## src/rtl/keypad_pkg.sv

```systemverilog
// Shared types and constants for the keypad event path.
package keypad_pkg;

    typedef logic [3:0] key_code_t;

    typedef enum logic [1:0] {
        IDLE,
        QUALIFY,
        HELD,
        RELEASE
    } kq_state_t;

    localparam key_code_t KEY_NONE = 4'h0;

    function automatic int unsigned max_u(input int unsigned a, input int unsigned b);
        return (a > b) ? a : b;
    endfunction

endpackage

```

## src/rtl/keypad_sync_fifo.sv

```systemverilog
// Small synchronous FIFO for key codes; pointers carry an extra wrap bit.
module keypad_sync_fifo
    import keypad_pkg::*;
#(
    parameter int unsigned DEPTH = 4
) (
    input  logic                    clock,
    input  logic                    reset,
    input  logic                    clear_i,
    input  logic                    push_i,
    input  logic                    pop_i,
    input  key_code_t               data_i,
    output key_code_t               data_o,
    output logic                    full_o,
    output logic                    empty_o,
    output logic [$clog2(DEPTH):0]  count_o
);

    localparam int unsigned PTR_W = $clog2(DEPTH);
    localparam int unsigned CNT_W = PTR_W + 1;

    logic [PTR_W:0]   wr_q, wr_d, rd_q, rd_d;
    logic [CNT_W-1:0] cnt_q, cnt_d;
    logic             full_q, empty_q;
    logic             push_eff, pop_eff;
    key_code_t        mem_q [DEPTH];

    // A push into a full FIFO is only accepted when a pop frees the slot the same cycle.
    assign pop_eff  = pop_i && !empty_q;
    assign push_eff = push_i && (!full_q || pop_eff);

    always_comb begin
        wr_d  = wr_q;
        rd_d  = rd_q;
        cnt_d = cnt_q;
        if (clear_i) begin
            wr_d  = '0;
            rd_d  = '0;
            cnt_d = '0;
        end else begin
            if (push_eff) wr_d = wr_q + (PTR_W+1)'(1);
            if (pop_eff)  rd_d = rd_q + (PTR_W+1)'(1);
            cnt_d = CNT_W'(wr_d - rd_d);
        end
    end

    always_ff @(posedge clock or negedge reset) begin
        if (!reset) begin
            wr_q    <= '0;
            rd_q    <= '0;
            cnt_q   <= '0;
            full_q  <= 1'b0;
            empty_q <= 1'b1;
        end else begin
            wr_q    <= wr_d;
            rd_q    <= rd_d;
            cnt_q   <= cnt_d;
            full_q  <= (cnt_d == CNT_W'(DEPTH));
            empty_q <= (cnt_d == '0);
        end
    end

    always_ff @(posedge clock or negedge reset) begin
        if (!reset) begin
            for (int i = 0; i < int'(DEPTH); i++) mem_q[i] <= KEY_NONE;
        end else if (push_eff && !clear_i) begin
            mem_q[wr_q[PTR_W-1:0]] <= data_i;
        end
    end

    assign data_o  = mem_q[rd_q[PTR_W-1:0]];
    assign full_o  = full_q;
    assign empty_o = empty_q;
    assign count_o = cnt_q;

endmodule

```

## src/rtl/keypad_key_queue.sv

```systemverilog
// Turns the scanner's level key report into one queued event per qualified press,
// with hold qualification, release re-arm and a small output FIFO.
module keypad_key_queue
    import keypad_pkg::*;
#(
    parameter int unsigned DEPTH          = 4,
    parameter int unsigned HOLD_CYCLES    = 1000,
    parameter int unsigned RELEASE_CYCLES = 1000
) (
    input  logic                    clock,
    input  logic                    reset,
    input  key_code_t               key_code,
    input  logic                    key_valid,
    output key_code_t               out_code,
    output logic                    out_valid,
    input  logic                    out_ready,
    output logic [$clog2(DEPTH):0]  count,
    output logic                    overflow,
    input  logic                    clear
);

    localparam int unsigned CNT_W = $clog2(max_u(HOLD_CYCLES, RELEASE_CYCLES)) + 1;
    localparam logic [CNT_W-1:0] HOLD_LAST = CNT_W'(HOLD_CYCLES - 1);
    localparam logic [CNT_W-1:0] REL_LAST  = CNT_W'(RELEASE_CYCLES - 1);
    localparam logic [CNT_W-1:0] CNT_ONE   = CNT_W'(1);
    localparam logic [CNT_W-1:0] CNT_SAT   = '1;

    kq_state_t        state_q, state_d;
    key_code_t        cand_q, cand_d, acc_q, acc_d;
    logic [CNT_W-1:0] cnt_q, cnt_d, cnt_inc;
    logic             overflow_q, overflow_d;
    logic             push_c, fifo_full, fifo_empty;

    assign cnt_inc = (cnt_q == CNT_SAT) ? cnt_q : cnt_q + CNT_ONE;

    always_ff @(posedge clock or negedge reset) begin
        if (!reset) begin
            state_q    <= IDLE;
            cand_q     <= KEY_NONE;
            acc_q      <= KEY_NONE;
            cnt_q      <= '0;
            overflow_q <= 1'b0;
        end else begin
            state_q    <= state_d;
            cand_q     <= cand_d;
            acc_q      <= acc_d;
            cnt_q      <= cnt_d;
            overflow_q <= overflow_d;
        end
    end

    // Press qualification / re-arm state machine.
    always_comb begin
        state_d    = state_q;
        cand_d     = cand_q;
        acc_d      = acc_q;
        cnt_d      = cnt_q;
        overflow_d = overflow_q;
        push_c     = 1'b0;
        unique case (state_q)
            IDLE: begin
                if (key_valid) begin
                    state_d = QUALIFY;
                    cand_d  = key_code;
                    cnt_d   = CNT_ONE;
                end
            end
            QUALIFY: begin
                if (!key_valid) begin
                    state_d = IDLE;
                end else if (key_code != cand_q) begin
                    cand_d = key_code;
                    cnt_d  = CNT_ONE;
                end else if (cnt_q == HOLD_LAST) begin
                    push_c  = 1'b1;
                    acc_d   = cand_q;
                    state_d = HELD;
                end else begin
                    cnt_d = cnt_inc;
                end
            end
            HELD: begin
                if (!key_valid) begin
                    state_d = RELEASE;
                    cnt_d   = CNT_ONE;
                end else if (key_code != acc_q) begin
                    state_d = QUALIFY;
                    cand_d  = key_code;
                    cnt_d   = CNT_ONE;
                end
            end
            RELEASE: begin
                if (key_valid && key_code == acc_q) begin
                    state_d = HELD;
                end else if (key_valid) begin
                    state_d = QUALIFY;
                    cand_d  = key_code;
                    cnt_d   = CNT_ONE;
                end else if (cnt_q == REL_LAST) begin
                    state_d = IDLE;
                end else begin
                    cnt_d = cnt_inc;
                end
            end
            default: state_d = IDLE;
        endcase

        // A press dropped on a full FIFO that is not also being drained is remembered.
        if (push_c && fifo_full && !out_ready) overflow_d = 1'b1;

        if (clear) begin
            state_d    = IDLE;
            cnt_d      = '0;
            overflow_d = 1'b0;
        end
    end

    keypad_sync_fifo #(
        .DEPTH (DEPTH)
    ) u_fifo (
        .clock   (clock),
        .reset   (reset),
        .clear_i (clear),
        .push_i  (push_c),
        .pop_i   (out_ready),
        .data_i  (cand_q),
        .data_o  (out_code),
        .full_o  (fifo_full),
        .empty_o (fifo_empty),
        .count_o (count)
    );

    assign out_valid = !fifo_empty;
    assign overflow  = overflow_q;

endmodule

```

## config.mk

```make
export PLATFORM = ihp-sg13g2
export DESIGN_NAME = keypad_key_queue
export DESIGN_NICKNAME = d
export VERILOG_FILES = /design/src/rtl/keypad_pkg.sv /design/src/rtl/keypad_sync_fifo.sv /design/src/rtl/keypad_key_queue.sv
export SDC_FILE = /design/constraint.sdc
export NUM_CORES = 1
export LEC_CHECK = 0
export ABC_AREA = 1
export BUFFER_PORTS_ARGS = -buffer_cell sg13g2_buf_2
export CORE_ASPECT_RATIO = 0.7
export CORE_MARGIN = 20
export CORE_UTILIZATION = 49
export CTS_BUF_LIST = sg13g2_buf_4 sg13g2_buf_8
export CTS_CLUSTER_SIZE = 4
export DETAILED_ROUTE_END_ITERATION = 10
export PLACE_DENSITY_LB_ADDON = 0.15
export SYNTH_ARGS = -nofsm -noshare
export SYNTH_HDL_FRONTEND = slang
export SYNTH_SLANG_ARGS = --single-unit
```

## constraint.sdc

```tcl
create_clock -name clock -period 2 [get_ports clock]
set_input_delay 0.4 -clock clock [delete_from_list [all_inputs] [get_ports clock]]
set_output_delay 0.4 -clock clock [all_outputs]
set_load 0.05 [all_outputs]
```

### After elaboration in Yosys (flattened, before gate mapping)

Cells that the tools add are included.

* bits in read-only memories: 0
* bits in latches: 0
* logic and storage cells: 112
* bits of input ports: 9
* RAM bits: 0
* output and inout port bits: 9
* memories: 0
* register bits: 49

* bitwise operators: 3
* $add $sub $neg: 4
* multipliers: 0
* magnitude comparators: 3
* div/mod/pow operators: 0
* muxes and demuxes: 48
* reductions and logical operators: 19
* shift operators: 0
* equality and inequality tests: 21

Operators by type and width (number)
* 11-bit 2-to-1 mux: 10
* 11-bit one-hot mux with 4 select lines: 1
* 4-bit 2-to-1 mux: 9
* 3-bit 2-to-1 mux: 7
* 2-bit 2-to-1 mux: 10
* 16-bit bitwise mux: 1
* 4-bit one-hot mux with 4 select lines: 1
* 4-bit != test (second input constant): 3
* 11-bit by 1-bit adder with 11-bit output (second input constant): 1
* 11-bit by 10-bit equality test with 1-bit output (second input constant): 1
* 11-bit equality test (second input constant): 1
* 2-bit != test (second input constant): 5
* 5-bit AND reduction: 2
* 3-bit != test (second input constant): 3
* 4-bit binary-select mux with 2-bit select: 1
* 4-bit demux with 2-bit select: 1
* 4-bit != test: 2
* 2-bit one-hot mux with 4 select lines: 1
* 4-bit AND reduction: 2
* 1-bit logical AND: 7
* 3-bit by 1-bit adder with 3-bit output (second input constant): 2
* 3-bit greater-or-equal comparator (second input constant): 2
* 1-bit 2-to-1 mux: 6
* 2-bit inverter with 3-bit output: 2
* other kinds (13): 17

### Logic depth before layout (Yosys ltp)

Gate-level depths: netlist of the first run.

* word-level depth: 11
* gate-level depth with buffers: 16
* depth with buffers taken out: 15

### By module

A second synthesis of the first run with hierarchy kept.

* cells, all modules: 329
* area total of the unflattened synthesis: 4804.3 um^2

By module, submodules not included
* keypad_key_queue: instances 1, sequential area each 1077.8 um^2, area each 2440.3 um^2, cells an instance 178
* keypad_sync_fifo: instances 1, sequential area each 1322.7 um^2, area each 2364.0 um^2, cells an instance 151

### Least setup slack after synthesis of the first run

No wires, ideal clock.

* path kind: input to register
* from: input port key_code[3]
* to: register u_fifo.full_q, in the netlist u_fifo.full_o
* path slack: 0.478 ns
* required time: 1.877 ns
* buffers on the path: 1
* arrival: 1.399 ns
* library setup time: 0.123 ns
* cell stages on the path: 12
* cells stage by stage: xnor2_1 nand2_1 nor2_1 nand3_1 buf_4 nor3_2 nand3_1 nand3_1 nand2_1 nand2_1 nand3_1 nor2b_2

* word-level cells in the longest chain between the ends: 10

RTL lines
* start: declaration: RTL line keypad_key_queue.sv:12 `input key_code_t key_code,`
* 4-bit != test: RTL line keypad_key_queue.sv:71 `end else if (key_code != cand_q) begin`
* 1-bit 2-to-1 mux: RTL line keypad_key_queue.sv:71
* 1-bit 2-to-1 mux: RTL line keypad_key_queue.sv:69 `if (!key_valid) begin`
* 1-bit 2-to-1 mux: RTL line keypad_key_queue.sv:60 `unique case (state_q)`
* 1-bit logical AND: RTL line keypad_sync_fifo.sv:30 `assign push_eff = push_i && (!full_q || pop_eff);`
* 3-bit 2-to-1 mux: RTL line keypad_sync_fifo.sv:41 `if (push_eff) wr_d = wr_q + (PTR_W+1)'(1);`
* 3-bit 2-to-1 mux: RTL line keypad_sync_fifo.sv:36 `if (clear_i) begin`
* 3-bit subtractor: RTL line keypad_sync_fifo.sv:43 `cnt_d = CNT_W'(wr_d - rd_d);`
* 3-bit 2-to-1 mux: RTL line keypad_sync_fifo.sv:36
* 3-bit equality test: RTL line keypad_sync_fifo.sv:58 `full_q <= (cnt_d == CNT_W'(DEPTH));`
* end signal: assignment: RTL line keypad_sync_fifo.sv:58
* end: declaration: RTL line keypad_sync_fifo.sv:24 `logic full_q, empty_q;`

Every way passes these cells. The select of a mux whose other input is x is not followed.
A chain may end at the register's enable or synchronous reset.

### Final worst setup path of the first run

* from: register cnt_q[7]
* to: register u_fifo.full_q, in the netlist u_fifo.full_o

* word-level cells in the longest chain between the ends: 11

RTL lines
* start: declaration: RTL line keypad_key_queue.sv:30 `logic [CNT_W-1:0] cnt_q, cnt_d, cnt_inc;`
* start signal: assignment: RTL line keypad_key_queue.sv:47 `cnt_q <= cnt_d;`
* 11-bit by 10-bit equality test with 1-bit output: RTL line keypad_key_queue.sv:74 `end else if (cnt_q == HOLD_LAST) begin`
* 1-bit 2-to-1 mux: RTL line keypad_key_queue.sv:74
* 1-bit 2-to-1 mux: RTL line keypad_key_queue.sv:71
* 1-bit 2-to-1 mux: RTL line keypad_key_queue.sv:69
* 1-bit 2-to-1 mux: RTL line keypad_key_queue.sv:60
* 1-bit logical AND: RTL line keypad_sync_fifo.sv:30
* 3-bit 2-to-1 mux: RTL line keypad_sync_fifo.sv:41
* 3-bit 2-to-1 mux: RTL line keypad_sync_fifo.sv:36
* 3-bit subtractor: RTL line keypad_sync_fifo.sv:43
* 3-bit 2-to-1 mux: RTL line keypad_sync_fifo.sv:36
* 3-bit equality test: RTL line keypad_sync_fifo.sv:58

Every way passes these cells. The select of a mux whose other input is x is not followed.

==> metrics, run 1 <==
Synth Cell Area just under 0.005 mm²; source-to-sink clock delay at the later pin of the worst-skew pair 230 ps; critical-path maximum fanout 5; Finished Core Util 55.72%; standby leakage power 276.6 nW; classification of the worst setup path register to register; filler instances between 500 and 600; clock tree from TritonCTS built; share of cells above drive strength 1 approximately 15%; maximum clock insertion buffer count 2; Syn Nets 340; Reg2Reg Capture Point u_fifo.full_o; CTS Hold Buffers Added 0; y dimension of the die 123.2 µm; Final Hold Fails 0; Hold Crit Start u_fifo.mem_q[12]; count of yosys warnings during synthesis 1; CORE AREA between 0.009 and 0.01 mm²; Starting DRT DRC Count 65; total length of routed wires ~8 mm; Crit path required time between 2000 and 2500 ps; hold depth 2; count of clock tree sinks between 40 and 50; htree depth 3; cell with the most instances after synthesis sg13g2_nand2_1; maximum number of pins on one net before global-route repair 9; post-route minimum period ~1600 ps; Overflow after GRT 0; Post-Route Setup TNS 0 ps; Post-CTS Repair Setup Buffers 0; Detail Route Antenna Nets 0; Post-Synthesis Mean Instance Area 14.63 µm²; leading cell types by count after synthesis sg13g2_nand2_1, sg13g2_dfrbpq_1, sg13g2_inv_1; R2R setup slack 350 ps; synthesis-stage register bit count 49; NumNets Final 380; signed area change from the synthesized netlist to the final layout 8.280%; first-pass iteration count of the detailed router 4; FP Rows 21; post-CTS sizing 0; ys flop type sg13g2_dfrbpq_1; tap cell count 0; max-fanout violation count 0; leading post-synthesis cells by cell area sg13g2_dfrbpq_1, sg13g2_nand2_1, sg13g2_o21ai_1; vias in the first global route 2296; sort of element at the end of the critical path register; terminating pin of the worst hold path u_fifo.mem_q[12]; first-pass GRT wire length between 10 and 15 mm; final worst path period share around 82%; Final Max Slew Viols 0; horizontal die dimension roughly 160 µm; arrival time at the worst endpoint between 1500 and 2000 ps; slew of the pin with the lowest slew margin 302.8 ps; Overall Global Routing Usage between 5 and 6%; P per Cell Area 426.2 mW/mm²; worst rel slew slack a little under 90%; portion of synthesized cell area occupied by the leading cell type 49.57%; CTS Buf Count 9; most area-hungry cell type in the Yosys netlist sg13g2_dfrbpq_1; library cell used as clock root buffer sg13g2_buf_4; Layout Skew approximately 8 ps; number of vias in the routed layout 2189; clock-pin slew of the registers on the worst-case setup and hold paths 50 ps; cell area after layout between 0.005 and 0.006 mm²; initial antenna violation count 0; final weighted congestion of routability-driven global placement slightly below 0.5; number of diodes 0; Worst R2R Path Depth 11; Total Die Area about 0.020 mm²; DP HPWL approximately 6.2 mm; number of cells produced by synthesis about 330; largest vdd supply drop 0.006996 V; Critical R2R Launch cnt_q[7]; top achievable clock speed a little over 600 MHz; I/O pin total 18; status finished clean; Unique masters post-synth 28; count of input and output buffers 17; crit path launch type register; Residual DRC 0; unrepaired setup endpoints after global routing false; Avg WL per Cell 21.20 µm; Max-cap violations 0; post-place instance area roughly 0.005 mm²; number of setup violations in the final report 0; DR vias/cell approximately 5.8; path category of the worst min-delay check register to register; starting density of the core 51.46%; portion of the post-synthesis area used by sequential elements 49.57%
[flip-flops by register name, indices dropped and copies added (netlist names), 2 cells and up]
register,cells
cnt_q,11
u_fifo.mem_q,16
acc_q,4
u_fifo.rd_q,3
state_q,2
u_fifo.wr_q,3
cand_q,4
u_fifo.count_o,3
[metrics by stage]
step	instances	hold WS (ps)	power (mW)	worst slack (ps)
final	376	291.4	2.235	350.7
after global routing	376	312.5	2.338	176.2
after CTS	376	295.8	2.259	338.6
after detailed placement	360	281.1	1.861	211.6
after global placement	360	278.1	1.862	215.9
after floorplan	331	268.0	1.743	477.5
[worst max path at each step]
stage / startpoint / to / slack, ps / cells past startpoint
final: cnt_q[7] / u_fifo.full_o / 350 / 11
after global routing: cnt_q[0] / u_fifo.count_o[2] / 180 / 11
after CTS: cnt_q[0] / u_fifo.full_o / 340 / 11
after detailed placement: key_code[3] / u_fifo.full_o / 210 / 13
after global placement: key_code[3] / u_fifo.full_o / 220 / 13
after floorplan: key_code[3] / u_fifo.full_o / 480 / 12
[kinds of logic (layout without fill, tap and decap cells)]
logic type / Yosys count / after routing / share of synthesized area (%)
flip-flops: 49 / 49 / 49.57
AND/OR/NAND/NOR: 152 / 152 / 26.38
buffers and inverters: 47 / 92 / 5.957
XOR/XNOR: 17 / 17 / 5.096
AO/OA/AOI/OAI: 66 / 66 / 13.00
[cells in the final DEF (no fill, tap or decap)]
cell type,count
sg13g2_xor2_1,7
sg13g2_inv_1,43
sg13g2_nand3_1,25
sg13g2_nor3_2,2
sg13g2_a221oi_1,1
sg13g2_nand3b_1,1
sg13g2_a21o_1,2
sg13g2_nor3_1,3
sg13g2_buf_1,18
sg13g2_buf_4,9
sg13g2_nor2b_1,1
sg13g2_a22oi_1,4
sg13g2_inv_4,1
sg13g2_nor2_2,7
sg13g2_nand4_1,1
sg13g2_nand2_1,65
sg13g2_xnor2_1,10
sg13g2_o21ai_1,33
sg13g2_nand2b_1,2
sg13g2_buf_2,17
sg13g2_nor2b_2,2
sg13g2_nor4_1,3
sg13g2_a21oi_1,24
sg13g2_nand2_2,12
sg13g2_a21oi_2,2
sg13g2_inv_2,4
sg13g2_nor2_1,28
sg13g2_dfrbpq_1,49
[layout make-up]
| class | instances | area, µm² | share of cell area (%) |
|---|---|---|---|
| Clock buffer | 9 | 130.6 | 2.491 |
| Sequential cell | 49 | 2400 | 45.78 |
| Multi-Input combinational cell | 235 | 2154 | 41.07 |
| Timing Repair Buffer | 35 | 284.9 | 5.433 |
| Inverter | 41 | 235.9 | 4.498 |
| Clock inverter | 7 | 38.10 | 0.7266 |
[layer usage]
layer   global-route usage, %  up-vias  part of all wire [%]  wire length (µm)
Metal3                  11.38       16                    53              4221
Metal5                      0        -                     0                 0
Metal1                      -     1201                     -                 -
Metal4                      0        0                  0.95                76
Metal2                  11.76      972                    46              3672
[critical path, cell delays in order (launching register included)]
cell,delay (ps)
sg13g2_dfrbpq_1,240
sg13g2_nand2_2,70
sg13g2_nor2_2,90
sg13g2_nand3_1,180
sg13g2_nor3_2,240
sg13g2_nand2_2,120
sg13g2_nand2_2,50
sg13g2_nand3_1,130
sg13g2_a21oi_2,120
sg13g2_nand2b_1,80
sg13g2_nand3_1,120
sg13g2_nor2b_2,60
[report_power, final]
group          internal [mW]  switching (mW)
Combinational          0.120           0.262
Clock                  0.176           0.221
Sequential              1.42          0.0343
Total                   1.72           0.517
No activity file was read; power rests on OpenSTA's default activity.
==> run 2: changes to the inputs <==
- ABC_AREA: 1 -> 0
- clock period: 2 -> 1.4 ns (I/O delays scaled with it)
==> run 2 against run 1 <==
Effect of this change: the flow now finishes with violations (setup timing); clock power is 46% higher; via count is 2.3% lower; flip-flop and latch count stayed put; non-clock buffer count is 66 higher; total power is 30% higher; clock skew is 0.60 ps lower; register-to-register slack worse by 430 ps; area after synthesis is 0.75% lower; global-route usage is 0.17 points higher; sequential power is 35% higher; design area is 10% higher; die area is 0.53% lower; critical endpoint is now u_fifo.count_o[2]; largest cell class unchanged; highest routed layer is now Metal5.
==> metrics, run 2 <==
status finished with violations; violations in the final reports setup timing; sort of element at the end of the critical path register; Total Die Area just under 0.02 mm²; Metal3 Use GR between 10% and 20%; final worst path period share 105.5%; post-place instance area ~0.0055 mm²; Metal4 Resource Use GR 0%; maximum clock insertion buffer count 2; Final Max Slew Viols 0; portion of the post-synthesis area used by sequential elements between 40% and 50%; Overflow after GRT 0; CORE AREA around 0.0094 mm²; FP Rows 21; starting density of the core around half; critical-path maximum fanout 3; NumNets Final about 380; Worst Setup EP u_fifo.count_o[2]; Starting DRT DRC Count 62; combinational family with the most area after synthesis simple AND/OR/NAND/NOR gates; crit path launch type register; Syn Nets 274; P per Cell Area roughly 500 mW/mm²; Crit path required time roughly 1500 ps; share of cells above drive strength 1 15.86%; number of setup violations in the final report 12; final weighted congestion of routability-driven global placement 0.4678; Reg2Reg Capture Point u_fifo.count_o[2]; Post-Layout Cell Count 372; horizontal die dimension around 160 µm; R2R setup slack -80 ps; clock-pin slew of the registers on the worst-case setup and hold paths roughly 50 ps; leading cell types by count after synthesis sg13g2_dfrbpq_1, sg13g2_mux2_1, sg13g2_nor2_1; Residual DRC 0; share of the synthesized netlist area taken by xor and xnor gates 6.342%; Final Hold Fails 0; max-fanout violation count 0; number of diodes 0; unrepaired setup endpoints after global routing true; leading post-synthesis cells by cell area sg13g2_dfrbpq_1, sg13g2_mux2_1, sg13g2_a21oi_1; Worst R2R Path Depth 9; first-pass GRT wire length between 10 and 15 mm; portion of synthesized cell area occupied by the leading cell type between 40 and 50%; standby leakage power 251.4 nW; registers with the highest flip-flop counts u_fifo.mem_q x16, cnt_q x11; total length of routed wires 8.112 mm; Detail Route Antenna Nets 0; ys flop type sg13g2_dfrbpq_1; y dimension of the die approximately 120 µm; synthesis-stage register bit count a little under 50; Synth Cell Area 0.004806 mm²; vias in the first global route about 2300; slew of the pin with the lowest slew margin about 250 ps; PnR worst setup slack -77.70 ps; maximum number of pins on one net before global-route repair 9; count of yosys warnings during synthesis 1; CTS Buf Count 9; number of cells produced by synthesis between 200 and 300; htree depth 3; simple-gate share of the synthesized area 18.12%; first-pass iteration count of the detailed router 5; post-synthesis mux area share between 10% and 20%; worst rel slew slack 89.93%; classification of the worst setup path register to register; hold depth 2; Post-Synthesis Mean Instance Area between 15 and 20 µm²; tap cell count 0; DP HPWL between 6 and 7 mm; Layout Skew roughly 7.2 ps; arrival time at the worst endpoint about 1600 ps; register with the most flip-flops u_fifo.mem_q; post-route minimum period roughly 1500 ps; Finished Core Util roughly three fifths; I/O pin total 18; most area-hungry cell type in the Yosys netlist sg13g2_dfrbpq_1; Crit. Startpoint cnt_q[6]; leading cell type in the layout, fill and taps excluded sg13g2_buf_1; initial antenna violation count 0; DR vias/cell between 5 and 6; library cell used as clock root buffer sg13g2_buf_4; cell area after layout 0.005768 mm²; cell with the most instances after synthesis sg13g2_dfrbpq_1; global route hottest layer Metal2; clock tree from TritonCTS built; Metal2 usage in global routing 12.65%; largest vdd supply drop 0.005208 V; Overall Global Routing Usage approximately 6%; source-to-sink clock delay at the later pin of the worst-skew pair about 240 ps; Unique masters post-synth 31; Placed Cells incl. Taps 350; worst slack after detailed placement -149.5 ps; Critical R2R Launch cnt_q[6]; signed area change from the synthesized netlist to the final layout 20.01%; Avg WL per Cell approximately 22 µm; commonest non-fill, non-tap cells in the layout sg13g2_buf_1, sg13g2_dfrbpq_1, sg13g2_buf_2, sg13g2_mux2_1, sg13g2_nor2_1; count of clock tree sinks a little under 50; path category of the worst min-delay check primary input to register; number of flip-flops under the largest register name 16; number of vias in the routed layout around 2100; top achievable clock speed 676.7 MHz; count of input and output buffers 17; Max-cap violations 0; area fraction in compound gates after synthesis 8.680%
[run 2: routing by layer]
metal | share of wire (%) | wire length (µm)
Metal2 | 50 | 4032
Metal3 | 50 | 4044
Metal4 | 0.35 | 28
Metal5 | 0.074 | 6
[run 2: cell type report]
| cell class | count | area [µm²] |
|---|---|---|
| Clock inverter | 7 | 38.10 |
| Sequential cell | 49 | 2402 |
| Clock buffer | 9 | 130.6 |
| Multi-Input combinational cell | 190 | 2235 |
| Inverter | 16 | 90.72 |
| Timing Repair Buffer | 101 | 870.9 |
| Fill cell | 501 | 3605 |
[run 2: worst min-delay path by stage]
stage,startpoint,end
2_1_floorplan,cnt_q[9],cnt_q[9]
3_3_place_gp,overflow,overflow
3_5_place_dp,overflow,overflow
4_1_cts,clear,state_q[1]
5_1_grt,clear,state_q[1]
6_report,clear,state_q[1]
[run 2: worst max-delay path, cell delays in order (launching register included)]
cell and delay [ps]:
sg13g2_dfrbpq_1 190, sg13g2_nand4_1 120, sg13g2_buf_2 110, sg13g2_nor3_2 100
sg13g2_nand4_1 230, sg13g2_nand2b_1 160, sg13g2_mux2_1 160, sg13g2_xnor2_1 130
sg13g2_buf_1 110, sg13g2_nor2_2 30
[run 2: kinds of logic (layout without fill, tap and decap cells)]
group	after synthesis	count (layout)
mux	30	30
xor+xnor	21	21
compound gates	44	44
buf+inv	26	133
simple gates	95	95
flops	49	49
[run 2: metrics by stage]
stage	setup TNS [ps]	hold WS (ps)	power, mW
2_1_floorplan	-745.4	261.6	2.206
6_report	-370.4	233.0	2.898
3_5_place_dp	-3613	284.5	2.339
5_1_grt	-2301	221.8	2.999
4_1_cts	-665.2	234.5	2.907
3_3_place_gp	-2865	283.9	2.335
[run 2: where the power goes]
part	internal (mW)	switching, mW	total (mW)
clock network	0.252	0.327	0.579
logic	0.159	0.191	0.350
registers	1.95	0.0205	1.97
[run 2: what timing repair did]
item	4_1_cts	5_1_grt
endpoints found under the setup margin	25	32
setup buffers	3	3
gates resized for setup	4	9
hold buffers	0	0
hold endpoints to repair	0	0
pin swaps	8	2
==> run 3: changes to the inputs <==
==> constraint.sdc (replaced) <==
create_clock -name clock -period 1.9 [get_ports clock]
set_input_delay 0.38 -clock clock [delete_from_list [all_inputs] [get_ports clock]]
set_output_delay 0.38 -clock clock [all_outputs]
set_load 0.005 [all_outputs]
==> run 3 against run 2 <==
Effect of this change: the run now ends clean; register-to-register slack gained 340 ps; wire length shrank 5.5%; flip-flop and latch count is the same; hold slack gained 64 ps; sequential power shrank 26%; first-iteration DRC count grew 9.7%; critical path depth shrank 2; cell count shrank 18%; largest cell class unchanged; largest power group unchanged; highest routed layer is now Metal4.
==> metrics, run 3 (same netlist as run 2, synthesis figures left out) <==
status finished clean; path category of the worst min-delay check register to register; CTS Hold Buffers Added 0; final weighted congestion of routability-driven global placement slightly below 0.5; hold depth 2; DP HPWL about 5.7 mm; registers with the highest flip-flop counts u_fifo.mem_q x16, cnt_q x11; sort of element at the end of the critical path register; post-CTS sizing 0; R2R setup slack between 200 and 300 ps; Avg WL per Cell between 20 and 30 µm; vias in the first global route roughly 2100; Critical R2R Launch cnt_q[6]; total length of routed wires 7.667 mm; tap cell count 0; terminating pin of the worst hold path overflow; Layout Skew 8.515 ps; initial antenna violation count 0; unrepaired setup endpoints after global routing false; source-to-sink clock delay at the later pin of the worst-skew pair between 200 and 250 ps; standby leakage power between 200 and 300 nW; number of setup violations in the final report 0; CORE AREA between 0.009 and 0.01 mm²; Final Hold Fails 0; clock-pin slew of the registers on the worst-case setup and hold paths ~50 ps; CTS Buf Count 9; critical-path maximum fanout 5; largest vdd supply drop just under 0.006 V; commonest non-fill, non-tap cells in the layout sg13g2_dfrbpq_1, sg13g2_nor2_1, sg13g2_mux2_1, sg13g2_inv_1, sg13g2_a21oi_1; worst slack after detailed placement ~210 ps; first-pass iteration count of the detailed router 4; Post-Layout Cell Count between 300 and 400; P per Cell Area roughly 400 mW/mm²; Final Hold Slack approximately 300 ps; register with the most flip-flops u_fifo.mem_q; Total Die Area 0.01946 mm²; FP Rows 21; starting density of the core about 51%; final worst path period share 86.20%; Crit path required time about 2000 ps; signed area change from the synthesized netlist to the final layout 7.097%; number of vias in the routed layout just under 2000; Hold Crit Start overflow; clock tree from TritonCTS built; crit path launch type register; Post-CTS Repair Setup Buffers 0; DR vias/cell between 6 and 7; htree depth 3; share of cells above drive strength 1 between 10% and 20%; Worst R2R Path Depth 7; count of input and output buffers 17; Finished Core Util approximately 55%; Starting DRT DRC Count 68; top achievable clock speed 610.6 MHz; max-fanout violation count 0; horizontal die dimension 158.4 µm; worst rel slew slack about 88%; Residual DRC 0; Placed Cells incl. Taps roughly 290; Overall Global Routing Usage 5.697%; classification of the worst setup path register to register; Detail Route Antenna Nets 0; NumNets Final between 300 and 400; library cell used as clock root buffer sg13g2_buf_4; Overflow after GRT 0; first-pass GRT wire length 12.51 mm; Max-cap violations 0; count of clock tree sinks 49; maximum clock insertion buffer count 2; arrival time at the worst endpoint around 1800 ps; y dimension of the die 122.9 µm; Final Max Slew Viols 0; PnR worst setup slack between 200 and 300 ps; Post-Route Setup TNS 0 ps; maximum number of pins on one net before global-route repair 9; slew of the pin with the lowest slew margin 302.2 ps; filler instances 500; Reg2Reg Capture Point u_fifo.empty_o; number of flip-flops under the largest register name 16; number of diodes 0; leading cell type in the layout, fill and taps excluded sg13g2_dfrbpq_1; I/O pin total 18; post-route minimum period ~1600 ps
run 3: changes by cell type in the layout (fill, tap and decap cells not counted), sizes merged:
cell	before	now
buf	110	42
run 3: worst max path at each step:
| stage | from | end | slack (ps) | cells after the start |
|---|---|---|---|---|
| after floorplan | key_code[1] | u_fifo.mem_q[1] | 380 | 7 |
| after global placement | key_code[1] | u_fifo.empty_o | 220 | 8 |
| after detailed placement | key_code[1] | u_fifo.mem_q[15] | 210 | 8 |
| after CTS | cnt_q[6] | u_fifo.empty_o | 290 | 7 |
| after global routing | cnt_q[6] | u_fifo.empty_o | 140 | 7 |
| final | cnt_q[6] | u_fifo.empty_o | 260 | 7 |
run 3: final cells by class:
cell class,count,area (µm²),share of cell area [%]
clock buffer,9,130.6,2.538
clock inverter,7,38.10,0.7402
inverter,16,90.72,1.762
multi-input combinational,190,2217,43.07
sequential,49,2400,46.63
timing repair buffer,33,270.3,5.252
run 3: report_power, final:
group | internal, mW | switching (mW) | total [mW]
Combinational | 0.0908 | 0.0919 | 0.183
Clock | 0.186 | 0.238 | 0.424
Sequential | 1.43 | 0.0279 | 1.46
Total | 1.71 | 0.358 | 2.07
run 3: through the flow:
step / area (µm²) / power, mW
2_1_floorplan: 4806 / 1.596
3_3_place_gp: 4979 / 1.663
3_5_place_dp: 4979 / 1.663
4_1_cts: 5147 / 2.078
5_1_grt: 5147 / 2.140
6_report: 5147 / 2.069
run 3: worst max-delay path, stage by stage (launching register included):
cell             delay (ps)
sg13g2_dfrbpq_1         220
sg13g2_nand4_1          250
sg13g2_nor3_2           220
sg13g2_nand4_1          200
sg13g2_nand2b_1         190
sg13g2_mux2_1           180
sg13g2_xnor2_1          140
sg13g2_a21oi_1          100
run 3: routing by layer:
metal	global-route usage [%]	wire [µm]	vias to the layer above	share of wire, %
Metal4	0.04552	82	0	1.1
Metal3	11.63	4208	20	55
Metal1	-	-	1028	-
Metal5	0	0	-	0
Metal2	10.97	3376	889	44
